<file path="config.mk">
export PLATFORM = asap7
export DESIGN_NAME = smi_spram_ctrl
export DESIGN_NICKNAME = d
export VERILOG_FILES = /design/src/rtl/smi_pkg.sv /design/src/rtl/smi_strobe_sync.sv /design/src/rtl/smi_spram_ctrl.sv
export SDC_FILE = /design/constraint.sdc
export NUM_CORES = 1
export LEC_CHECK = 0
export ABC_AREA = 1
export BUFFER_PORTS_ARGS = -buffer_cell BUFx2_ASAP7_75t_R
export CELL_PAD_IN_SITES_DETAIL_PLACEMENT = 0
export CELL_PAD_IN_SITES_GLOBAL_PLACEMENT = 1
export CORE_MARGIN = 1
export CORE_UTILIZATION = 49
export CORNER = TC
export CTS_CLUSTER_DIAMETER = 8
export DETAILED_ROUTE_END_ITERATION = 16
export GPL_TIMING_DRIVEN = 0
export PLACE_DENSITY = 0.84
export SLEW_MARGIN = 5
export SYNTH_ARGS = -nofsm -noshare
export SYNTH_HDL_FRONTEND = slang
export SYNTH_HIERARCHICAL = 1
export SYNTH_MINIMUM_KEEP_SIZE = 0
export SYNTH_SLANG_ARGS = --single-unit
</file>
<file path="constraint.sdc">
# times in ps, capacitances in fF
create_clock -name clk -period 710 [get_ports clk]
set_clock_uncertainty 15 [all_clocks]
set_input_delay 142 -clock clk [delete_from_list [all_inputs] [get_ports clk]]
set_output_delay 142 -clock clk [all_outputs]
set_load 0.5 [all_outputs]
</file>
<file path="src/rtl/smi_pkg.sv">
// Shared definitions for the SMI-to-SPRAM sample ring bridge: register
// addresses, CTRL/FLAGS bit positions and the head prefetch state encoding.
package smi_pkg;

  localparam logic [5:0] ADDR_DATA  = 6'h2A;
  localparam logic [5:0] ADDR_COUNT = 6'h2B;
  localparam logic [5:0] ADDR_FLAGS = 6'h2C;
  localparam logic [5:0] ADDR_CTRL  = 6'h2D;

  localparam int CTRL_FLUSH    = 0;
  localparam int CTRL_CLRFLAGS = 1;

  localparam int FLAG_OVF = 0;
  localparam int FLAG_UDR = 1;

  typedef enum logic [1:0] {
    IDLE    = 2'd0,
    FETCH   = 2'd1,
    CAPTURE = 2'd2,
    READY   = 2'd3
  } head_state_t;

endpackage

</file>
<file path="src/rtl/smi_strobe_sync.sv">
// Two-flop synchronizer for an asynchronous active-low SMI strobe, with a
// third stage so single-cycle rise and fall pulses can be derived.
module smi_strobe_sync (
  input  logic clk,
  input  logic rst,
  input  logic strobe,
  output logic level,
  output logic rise,
  output logic fall
);

  logic s1;
  logic s2;
  logic s3;

  // Resampling chain; reset to the asserted (low) level so a strobe already
  // low when reset releases cannot produce a fall pulse, and the spurious
  // rise seen when it is high finds nothing pending.
  // NOTE: sequential state uses non-blocking assignments only, so every flop
  // samples the pre-edge value of its neighbour and the chain never collapses.
  always_ff @(posedge clk) begin
    if (rst) begin
      s1 <= 1'b0;
      s2 <= 1'b0;
      s3 <= 1'b0;
    end else begin
      s1 <= strobe;
      s2 <= s1;
      s3 <= s2;
    end
  end

  assign level = s2;
  assign rise  = s2 & ~s3;
  assign fall  = ~s2 & s3;

endmodule

</file>
<file path="src/rtl/smi_spram_ctrl.sv">
// Bridges the Pi SMI secondary-memory bus to a single-port SPRAM used as a
// sample ring. The fabric producer writes samples; the Pi pops the head word,
// reads count/flags and flushes, all through resynchronised SMI strobes.
module smi_spram_ctrl
  import smi_pkg::*;
#(
  parameter int DEPTH_LOG2 = 14
) (
  input  logic                  clk,
  input  logic                  rst,
  input  logic [5:0]            smi_sa,
  input  logic                  smi_soe,
  input  logic                  smi_swe,
  input  logic [15:0]           smi_sd_in,
  output logic [15:0]           smi_sd_out,
  output logic                  smi_sd_oe,
  input  logic                  wr_valid,
  input  logic [15:0]           wr_data,
  output logic [DEPTH_LOG2-1:0] ram_addr,
  output logic [15:0]           ram_wdata,
  output logic                  ram_we,
  input  logic [15:0]           ram_rdata
);

  localparam logic [DEPTH_LOG2:0]   COUNT_FULL = {1'b1, {DEPTH_LOG2{1'b0}}};
  localparam logic [DEPTH_LOG2:0]   COUNT_ONE  = {{DEPTH_LOG2{1'b0}}, 1'b1};
  localparam logic [DEPTH_LOG2-1:0] PTR_ONE    = {{(DEPTH_LOG2-1){1'b0}}, 1'b1};

  // Strobe synchronisation
  logic soe_level, soe_rise, soe_fall;
  logic swe_level, swe_rise, swe_fall;

  smi_strobe_sync u_soe_sync (
    .clk    (clk),
    .rst    (rst),
    .strobe (smi_soe),
    .level  (soe_level),
    .rise   (soe_rise),
    .fall   (soe_fall)
  );

  smi_strobe_sync u_swe_sync (
    .clk    (clk),
    .rst    (rst),
    .strobe (smi_swe),
    .level  (swe_level),
    .rise   (swe_rise),
    .fall   (swe_fall)
  );

  // Ring and SMI interface state
  logic [5:0]            sa_s1, sa_s2;
  logic [5:0]            wr_addr;
  logic [15:0]           ctrl_data;
  logic [15:0]           out_reg;
  logic                  oe_reg;
  logic                  pop_pending;
  logic [DEPTH_LOG2-1:0] wr_ptr, rd_ptr;
  logic [DEPTH_LOG2:0]   count, count_next;
  logic                  ovf, udr;
  logic [15:0]           head_reg;
  head_state_t           state, state_next;

  logic full, head_valid;
  logic do_flush, do_clr, do_write, do_pop;
  logic ovf_set, udr_set;

  // Only the two low CTRL bits carry commands; the rest are reserved.
  logic unused_ctrl_bits;
  assign unused_ctrl_bits = ^ctrl_data[15:2];

  assign full       = (count == COUNT_FULL);
  assign head_valid = (state == READY);

  assign do_flush = swe_rise && (wr_addr == ADDR_CTRL) && ctrl_data[CTRL_FLUSH];
  assign do_clr   = swe_rise && (wr_addr == ADDR_CTRL) && ctrl_data[CTRL_CLRFLAGS];
  assign do_write = wr_valid && !full && !do_flush;
  assign do_pop   = soe_rise && pop_pending && head_valid && !do_flush;
  assign ovf_set  = wr_valid && full && !do_flush;
  assign udr_set  = soe_fall && (sa_s2 == ADDR_DATA) && !head_valid;

  assign smi_sd_out = out_reg;
  assign smi_sd_oe  = oe_reg;

  // Next count, head prefetch transitions and SPRAM port ownership
  // NOTE: every output of this block gets a default first, so no path leaves
  // a value unassigned and no latch is inferred.
  always_comb begin
    count_next = count;
    state_next = state;
    ram_addr   = '0;
    ram_wdata  = '0;
    ram_we     = 1'b0;

    if (do_write && !do_pop)      count_next = count + COUNT_ONE;
    else if (do_pop && !do_write) count_next = count - COUNT_ONE;
    if (do_flush)                 count_next = '0;

    case (state)
      IDLE:    if (count != '0) state_next = FETCH;
      FETCH:   if (!wr_valid)   state_next = CAPTURE;
      CAPTURE: state_next = READY;
      READY:   if (do_pop) state_next = (count_next != '0) ? FETCH : IDLE;
      default: state_next = IDLE;
    endcase
    if (do_flush) state_next = IDLE;

    // The producer has no backpressure, so it always owns the port when it
    // strobes; the prefetch read simply retries next cycle.
    if (!rst) begin
      if (wr_valid) begin
        ram_addr  = wr_ptr;
        ram_wdata = wr_data;
        ram_we    = do_write;
      end else if (state == FETCH) begin
        ram_addr = rd_ptr;
      end
    end
  end

  // Ring pointers, count, sticky flags, head register and prefetch state
  always_ff @(posedge clk) begin
    if (rst) begin
      state    <= IDLE;
      count    <= '0;
      wr_ptr   <= '0;
      rd_ptr   <= '0;
      ovf      <= 1'b0;
      udr      <= 1'b0;
      head_reg <= '0;
    end else begin
      state <= state_next;
      count <= count_next;
      if (do_flush) begin
        wr_ptr <= '0;
        rd_ptr <= '0;
      end else begin
        if (do_write) wr_ptr <= wr_ptr + PTR_ONE;
        if (do_pop)   rd_ptr <= rd_ptr + PTR_ONE;
      end
      // A new event in the same cycle as a clear must not be lost.
      ovf <= (ovf & ~(do_clr | do_flush)) | ovf_set;
      udr <= (udr & ~(do_clr | do_flush)) | udr_set;
      if (state == CAPTURE) head_reg <= ram_rdata;
    end
  end

  // SMI address sync, read response latch, output enable and write capture
  always_ff @(posedge clk) begin
    if (rst) begin
      sa_s1       <= '0;
      sa_s2       <= '0;
      wr_addr     <= '0;
      ctrl_data   <= '0;
      out_reg     <= '0;
      oe_reg      <= 1'b0;
      pop_pending <= 1'b0;
    end else begin
      sa_s1 <= smi_sa;
      sa_s2 <= sa_s1;

      if (soe_fall) begin
        case (sa_s2)
          ADDR_DATA: begin
            out_reg     <= head_valid ? head_reg : 16'h0000;
            oe_reg      <= 1'b1;
            pop_pending <= head_valid;
          end
          ADDR_COUNT: begin
            out_reg     <= 16'(count);
            oe_reg      <= 1'b1;
            pop_pending <= 1'b0;
          end
          ADDR_FLAGS: begin
            out_reg                <= '0;
            out_reg[FLAG_OVF]      <= ovf;
            out_reg[FLAG_UDR]      <= udr;
            oe_reg                 <= 1'b1;
            pop_pending            <= 1'b0;
          end
          default: pop_pending <= 1'b0;
        endcase
      end else if (soe_level) begin
        oe_reg      <= 1'b0;
        pop_pending <= 1'b0;
      end
      if (do_flush) pop_pending <= 1'b0;

      if (!swe_level) ctrl_data <= smi_sd_in;
      if (swe_fall)   wr_addr   <= sa_s2;
    end
  end

endmodule
</file>
# Word level (Yosys, flattened, before mapping)
# Index checks and enable logic that the tools add are counted.
# word_totals
reg_bits,107
input_bits,59
output_inout_bits,48
elab_cells,101
# op_classes
n_addsub,4
eq_ne,12
mux,22
bitwise,14
reduce_logical,29
# op_table
op,n
$mux 16,3
$pmux 16 s3,1
$mux 15,3
$mux 14,3
$reduce_bool 15->1,2
$add 14x1->14 const B,2
$eq 6x6->1 const B,4
$add 15x1->15 const B,1
$eq 15x15->1 const B,1
$sub 15x1->15 const B,1
$logic_and 1x1->1,14
$mux 1,8
$pmux 2 s4,1
$and 1x1->1,6
$mux 2,3
$ne 2x2->1 const B,3
$logic_not 1->1,5
$not 1->1,5
$eq 2x2->1 const B,2
$reduce_and 2->1,2
$or 1x1->1,3
$reduce_and 3->1,1
$reduce_bool 3->1,1
$reduce_or 3->1,1
5 further kinds,5

# Longest topological paths before layout
# Gate-level depths: netlist of the first run.
# logic_depth
depth_word,15
depth_mapped,17

# Cells and area by module
# The synthesis of the first run kept the hierarchy.
# modules_own_cells
module,instances,cells_each,area_per_inst_um2,seq_area_each_um2
smi_spram_ctrl,1,708,86.838,29.452
smi_strobe_sync,2,11,1.545,0.875

# Worst setup path after synthesis of the first run
# Ideal clock, no wire load.
# synth_path
path_kind,reg-to-output
startpoint,register count[0]
endpoint,output ram_we
t_arrival_ps,260.0
path_slack_ps,293.0
stages_incl_launch_ff,9
path_buffers,1
cell_sequence,DFFHQNx1 -> NAND2x2 -> NOR2x2 -> NAND2x2 -> INVx3 -> NAND2x2 -> NAND2x2 -> BUFx2 -> NOR2x1
# synth_between
elab_chain_cells,6
# synth_lines
item,line,text
start: declaration,smi_spram_ctrl.sv:59,"logic [DEPTH_LOG2:0] count, count_next;"
start signal: assignment,smi_spram_ctrl.sv:133,count <= count_next;
$eq 15x15->1,smi_spram_ctrl.sv:72,assign full = (count == COUNT_FULL);
$logic_not 1->1,smi_spram_ctrl.sv:77,assign do_write = wr_valid && !full && !do_flush;
$logic_and 1x1->1 (2 in a row),smi_spram_ctrl.sv:77,
$mux 1,smi_spram_ctrl.sv:111,if (wr_valid) begin
$mux 1,smi_spram_ctrl.sv:110,if (!rst) begin
end: declaration,smi_spram_ctrl.sv:21,"output logic ram_we,"
# Every way passes these cells.

# Final worst setup path of the first run
# Same ends and word-level chain as after synthesis.

==> results of run 1 <==
## where the power goes
| part | switching (mW) | internal [mW] |
|---|---|---|
| Sequential | 0.00913 | 0.192 |
| Combinational | 0.0400 | 0.0321 |
| Clock | 0.0664 | 0.0403 |
## routing by layer
| metal | global-route usage, % | part of all wire, % | wire, um |
|---|---|---|---|
| M7 | 0 | 0 | 0 |
| M2 | 20.98 | 41 | 732 |
| M4 | 1.843 | 6.6 | 118 |
| M6 | 0 | 0 | 0 |
| M5 | 2.670 | 3.5 | 63 |
| M3 | 18.42 | 49 | 876 |
## final cells by class
type | count | share of cell area, %
Buffer | 45 | 3.816
Clock buffer | 11 | 1.301
Multi-Input combinational cell | 477 | 49.26
Clock inverter | 5 | 1.158
Tap cell | 98 | 2.802
Timing Repair Buffer | 92 | 6.575
Inverter | 101 | 4.503
Sequential cell | 107 | 30.59
## worst paths after layout
| path | to | slack, ps | depth (start not counted) |
|---|---|---|---|
| setup / recovery | ram_we | 167 | 9 |
| hold / removal | sa_s2[2] | 29 | 1 |
| setup reg to reg | rd_ptr[9] | 272 | 14 |
| hold reg to reg | sa_s2[2] | 29 | 1 |
## cells by family (layout without fill, tap and decap cells)
kind of cell              Yosys count  in the layout  synth area share [%]
and+or+nand+nor                   281            281                 30.14
xor gates and xnor gates           19             19                 3.405
AOI/OAI and AO/OA                 177            177                 22.32
buffers and inverters             146            254                 9.436
DFF                               107            107                 34.70
## worst reg2reg max path: cells and delay by family (launching register included)
family / cells / stage delay (ps)
simple gates: 12 / 280
flops: 1 / 76
buf+inv: 1 / 31
compound gates: 1 / 28
## synthesized netlist by cell type (15+ instances only)
| cell | number | area share, % |
|---|---|---|
| AND2x2 | 36 | 3.5 |
| OA211x2 | 28 | 3.6 |
| OAI22x1 | 15 | 2.4 |
| INVx1 | 96 | 4.7 |
| AO21x1 | 18 | 1.8 |
| NOR2x1 | 71 | 6.9 |
| OA21x2 | 35 | 4.0 |
| BUFx2 | 35 | 2.8 |
| AND3x1 | 45 | 4.4 |
| NAND2x1 | 75 | 7.3 |
| AO32x1 | 15 | 1.9 |
| DFFHQNx1 | 107 | 35 |
| AOI21x1 | 34 | 4.4 |
| OAI21x1 | 31 | 4.0 |
| XOR2x2 | 18 | 3.2 |
## stage by stage
stage,setup slack (ps),total power [mW],utilization [%]
after floorplan,293.0,0.2676,-
after global placement,228.0,0.2800,55.71
after detailed placement,225.8,0.2809,55.71
after CTS,163.2,0.3809,57.11
after global routing,148.2,0.3900,57.11
final,166.5,0.3799,57.11
==> results_dict.tcl, run 1 <==
set metrics [dict create \
    synth_nets 789 \
    core_area_um2 178.6 \
    fin_cells 936 \
    worst_path_max_delay_cell "DFFHQNx1" \
    die-area_um2 241.7 \
    min_from "sa_s1[2]" \
    ys_warn_count 34 \
    cp_max_fo 10 \
    layout_commonest_cell "BUFx2" \
    worstPathRequired_ps 553 \
    ys_seq_area_share_pct 34.70 \
    cts_sinks 107 \
    postSynthRegisterBits 107 \
    drive_above_1_share_pct 35.80 \
    wl_mm 1.790 \
    ctsHtreeMaxLevel 3 \
    max_cap_violations 0 \
    async_flop_share_pct 0 \
    yosys.cell_types.count 34 \
    critPathBufInv 3 \
    cpLargestDelayFamily "simple AND/OR/NAND/NOR gates" \
    cp_cell_sequence "NAND2x2 > NOR2x2 > NAND2x2 > INVx3 > NAND2x2 > NAND2x2 > BUFx2 > NOR2x1 > BUFx2" \
    place.gp.congestion 0.5701 \
    multi_input_area_um2 50.24 \
    grt_pass1_wl_mm 2.869 \
    dp.cells 920 \
    placed_area_um2 99.49 \
    die-height_um 15.55 \
    postCtsHoldBufs 0 \
    syn_area_per_cell_um2 0.1232 \
    vdd_drop_max_mv 1.503 \
    drc 0 \
    clock_latency_ps 69 \
    setup_viol 0 \
    outcome "complete, no violations" \
    final_cell_mix "BUFx2 (127), DFFHQNx1 (107), INVx1 (96)" \
    power.density_nw_per_um2 3724 \
    tightestPinTransition_ps 102.7 \
    fin_area_um2 102.0 \
    hold_ws_ps 29.37 \
    grt_max_degree 20 \
    hold_path.class "flop to flop" \
    cp-end-kind "output port" \
    layout.nets 892 \
    period_needed_ps 543.5 \
    io_pins 107 \
    ctsResizeCount 0 \
    synthFlopType "DFFHQNx1" \
    ff_latch_area_um2 31.20 \
    report.final.slew_viol_count 0 \
    period_share_pct 76.55 \
    fmax_mhz 1840 \
    worstSetupStartpointType "flop" \
    port_buffers 92 \
    drtPass1Iterations 4 \
    relSlewSlack_pct 67.92 \
    path_class "flop to output port" \
    crit_path_start "count[0]" \
    drt_iter0_drc 119 \
    grt_overflow 0 \
    grt_usage_pct 9.051 \
    die_w_um 15.55 \
    start_util_pct 50.35 \
    wl_per_cell_um 1.912 \
    vias_per_cell 6.790 \
    fin_tns_setup_ps 0 \
    ant_nets 0 \
    timing.rr.start "u_swe_sync/level" \
    clockRootBuffer "BUFx4" \
    syn_inst 730 \
    worst_path_most_repeated_cell "NAND2x2" \
    leakage_nw 95.24 \
    rows 49 \
    fillers 965 \
    vias 6355 \
    arrival_ps 387 \
    rsz0062_at_grt "no" \
    grt_pass1_vias 6093 \
    hold_violations 0 \
    cts_setup_buffers 0 \
    clock_path_buffers 2 \
    diodes 0 \
    hpwl_mm 1.419 \
    cts_tree "done" \
    synthToLayoutAreaGrowth_pct 13.43 \
    clkTransAtPathRegs_ps 34 \
    cts_inserted_buffers 9 \
    synth_area_um2 89.93 \
    crit_path_max_incr_delay_ps 80 \
]
No activity file was read; power rests on OpenSTA's default activity.
==> run 2: changes to the inputs <==
--- a/config.mk
+++ b/config.mk
@@ -5,17 +5,17 @@
 export SDC_FILE = /design/constraint.sdc
 export NUM_CORES = 1
 export LEC_CHECK = 0
-export ABC_AREA = 1
+export ABC_AREA = 0
 export BUFFER_PORTS_ARGS = -buffer_cell BUFx2_ASAP7_75t_R
 export CELL_PAD_IN_SITES_DETAIL_PLACEMENT = 0
 export CELL_PAD_IN_SITES_GLOBAL_PLACEMENT = 1
 export CORE_MARGIN = 1
-export CORE_UTILIZATION = 49
+export CORE_UTILIZATION = 45
 export CORNER = TC
 export CTS_CLUSTER_DIAMETER = 8
 export DETAILED_ROUTE_END_ITERATION = 16
 export GPL_TIMING_DRIVEN = 0
-export PLACE_DENSITY = 0.84
+export PLACE_DENSITY = 0.78
 export SLEW_MARGIN = 5
 export SYNTH_ARGS = -nofsm -noshare
 export SYNTH_HDL_FRONTEND = slang
==> constraint.sdc (replaced) <==
# times in ps, capacitances in fF
create_clock -name clk -period 560 [get_ports clk]
set_clock_uncertainty 15 [all_clocks]
set_input_delay 112 -clock clk [delete_from_list [all_inputs] [get_ports clk]]
set_output_delay 112 -clock clk [all_outputs]
set_load 0.5 [all_outputs]
==> run 2 against run 1 <==
Hold slack improved by 0.28 ps. Area after synthesis is 15% lower. Non-clock buffer count is 7 lower. Critical endpoint unchanged. Worst setup slack got worse by 100 ps. Clock-buffer cell count is 1 lower. Final cell count down 18%. Via count shrank 17%. Die area down 6.7%. Critical path depth unchanged. Sequential share of layout area up 4.9 points. First-iteration DRC count increased by 2.5%.
==> results_dict.tcl, run 2 <==
set metrics [dict create \
    grt_max_degree 20 \
    crit_path_max_incr_delay_ps 70 \
    placed_area_um2 85.69 \
    cp_max_fo 8 \
    rows 47 \
    relSlewSlack_pct 68.63 \
    diodes 0 \
    vias_per_cell 6.878 \
    period_needed_ps 494.7 \
    fin_ws_ps 65.32 \
    wl_per_cell_um 1.964 \
    yosys.cell_count.top_type "DFFHQNx1" \
    total_power_mw 0.4179 \
    dp.cells 754 \
    fin_tns_setup_ps 0 \
    cts_inserted_buffers 9 \
    clockRootBuffer "BUFx4" \
    grt_pass1_vias 5019 \
    report.final.slew_viol_count 0 \
    synth_nets 627 \
    arrival_ps 368 \
    synthFlopType "DFFHQNx1" \
    cts_setup_buffers 0 \
    worstRegToRegCells 12 \
    hold_path.class "flop to flop" \
    grt_pass1_wl_mm 2.412 \
    synthSimpleGateAreaFrac_pct 28.11 \
    worst_path_most_repeated_cell "BUFx2" \
    cts_tree "done" \
    fin_util_pct 53.53 \
    r2r_setup_slack_ps 86 \
    ys_warn_count 34 \
    power.density_nw_per_um2 4747 \
    worst_path_max_delay_cell "DFFHQNx1" \
    endpoint "ram_we" \
    vdd_drop_max_mv 1.346 \
    place.gp.congestion 0.5563 \
    ys_seq_area_share_pct 40.93 \
    crit_path_start "u_swe_sync/level" \
    timing.rr.start "u_swe_sync/level" \
    drive_above_1_share_pct 42.01 \
    synth_commonest_cells "DFFHQNx1 (107), NAND2x1 (62), INVx1 (51), AND3x1 (47), OA211x2 (46)" \
    clock_path_buffers 2 \
    netlist.area_leader.share_pct 40.93 \
    outcome "complete, no violations" \
    fmax_mhz 2022 \
    path_class "flop to output port" \
    tightestPinTransition_ps 100.4 \
    cp-end-kind "output port" \
    syn_area_per_cell_um2 0.1342 \
    r2r_end "rd_ptr[13]" \
    die-area_um2 225.5 \
    synth_top_area_cell "DFFHQNx1" \
    yosys.cell_types.count 42 \
    grt_overflow 0 \
    synth.area.top_cells "DFFHQNx1 (41%), NAND2x1 (7.1%), OA211x2 (7.0%)" \
    critPathBufInv 4 \
    synth_comb_area_leader "simple AND/OR/NAND/NOR gates" \
    ctsHtreeMaxLevel 3 \
    multi_input_area_um2 39.48 \
    ff_latch_area_um2 31.20 \
    dp_slack_ps 85.81 \
    max_cap_violations 0 \
    port_buffers 92 \
    layout.nets 730 \
    cpLargestDelayFamily "simple AND/OR/NAND/NOR gates" \
    postCtsHoldBufs 0 \
    cts_sinks 107 \
    drc 0 \
    fin_cells 770 \
    synth-compound-area-share_pct 19.66 \
    period_share_pct 88.34 \
    final_cell_mix "BUFx2 (122), DFFHQNx1 (107), NAND2x1 (62)" \
    start_util_pct 46.36 \
    io_pins 107 \
    synth-xor-area-share_pct 4.016 \
    core_area_um2 164.5 \
    ant_nets 0 \
    die_w_um 15.02 \
    hpwl_mm 1.175 \
    vias 5296 \
    clock_latency_ps 71 \
    syn_inst 568 \
    synth_fa_ha_area_share_pct 0 \
    drtPass1Iterations 3 \
    critical_path_cell_count 9 \
    grt_usage_pct 8.234 \
    layout_commonest_cell "BUFx2" \
    async_flop_share_pct 0 \
    rsz0062_at_grt "no" \
    synth_area_um2 76.24 \
    synthToLayoutAreaGrowth_pct 15.47 \
    die-height_um 15.02 \
    hold_violations 0 \
    hold_ws_ps 29.65 \
    wl_mm 1.512 \
    worstSetupStartpointType "flop" \
    fillers 873 \
    clkTransAtPathRegs_ps 32 \
    postSynthRegisterBits 107 \
    setup_viol 0 \
    drt_iter0_drc 122 \
    leakage_nw 82.86 \
    worstPathRequired_ps 433 \
    fin_area_um2 88.03 \
    cp_cell_sequence "INVx4 > AND2x4 > INVx1 > OR4x1 > BUFx2 > OAI21x1 > NOR2x1 > AND2x2 > BUFx2" \
    ctsResizeCount 0 \
]
-- run 2: power breakdown --
group / internal, mW / switching (mW) / total (mW) / leakage (nW)
sequential: 0.234 / 0.00613 / 0.240 / 23.7
combinational: 0.0261 / 0.0258 / 0.0520 / 57.1
clock: 0.0405 / 0.0851 / 0.126 / 2.06
total: 0.301 / 0.117 / 0.418 / 82.9
-- run 2: final cells by class --
type                    instances  area share, %
inverters                      53          2.733
clock buffers                  10          1.176
repair buffers                 92          7.618
multi-input cells             370          44.85
well taps                      94          3.114
clock inverters                 6          1.491
plain buffers                  38          3.577
flip-flops and latches        107          35.44
-- run 2: per-layer routing --
metal | routed length (um) | track usage [%]
M2 | 597 | 17.75
M3 | 752 | 16.97
M4 | 96 | 2.975
M5 | 65 | 2.389
M6 | 0 | 0
M7 | 0 | 0
-- run 2: worst min path at each step --
stage / startpoint / endpoint / slack [ps] / cells past startpoint
CTS: sa_s1[1] / sa_s2[1] / 31 / 1
detailed placement: sa_s1[1] / sa_s2[1] / 34 / 1
global route: sa_s1[1] / sa_s2[1] / 33 / 1
finish: sa_s1[1] / sa_s2[1] / 30 / 1
global placement: sa_s1[5] / sa_s2[5] / 34 / 1
floorplan: u_soe_sync/s1 / u_soe_sync/level / 33 / 1
-- run 2: worst register-to-register path: stages (launching register included) --
cell	delay, ps
DFFHQNx1	70
INVx4	17
AND2x4	21
INVx1	7
OR4x1	16
BUFx2	29
OAI21x1	36
OR4x1	62
OR4x1	54
OR3x1	44
OR3x1	39
XOR2x2	36
AND2x2	19
-- run 2: cell families after synthesis --
group	count (synthesis)
simple gates	231
buf+inv	91
compound gates	120
xor+xnor	19
flops	107
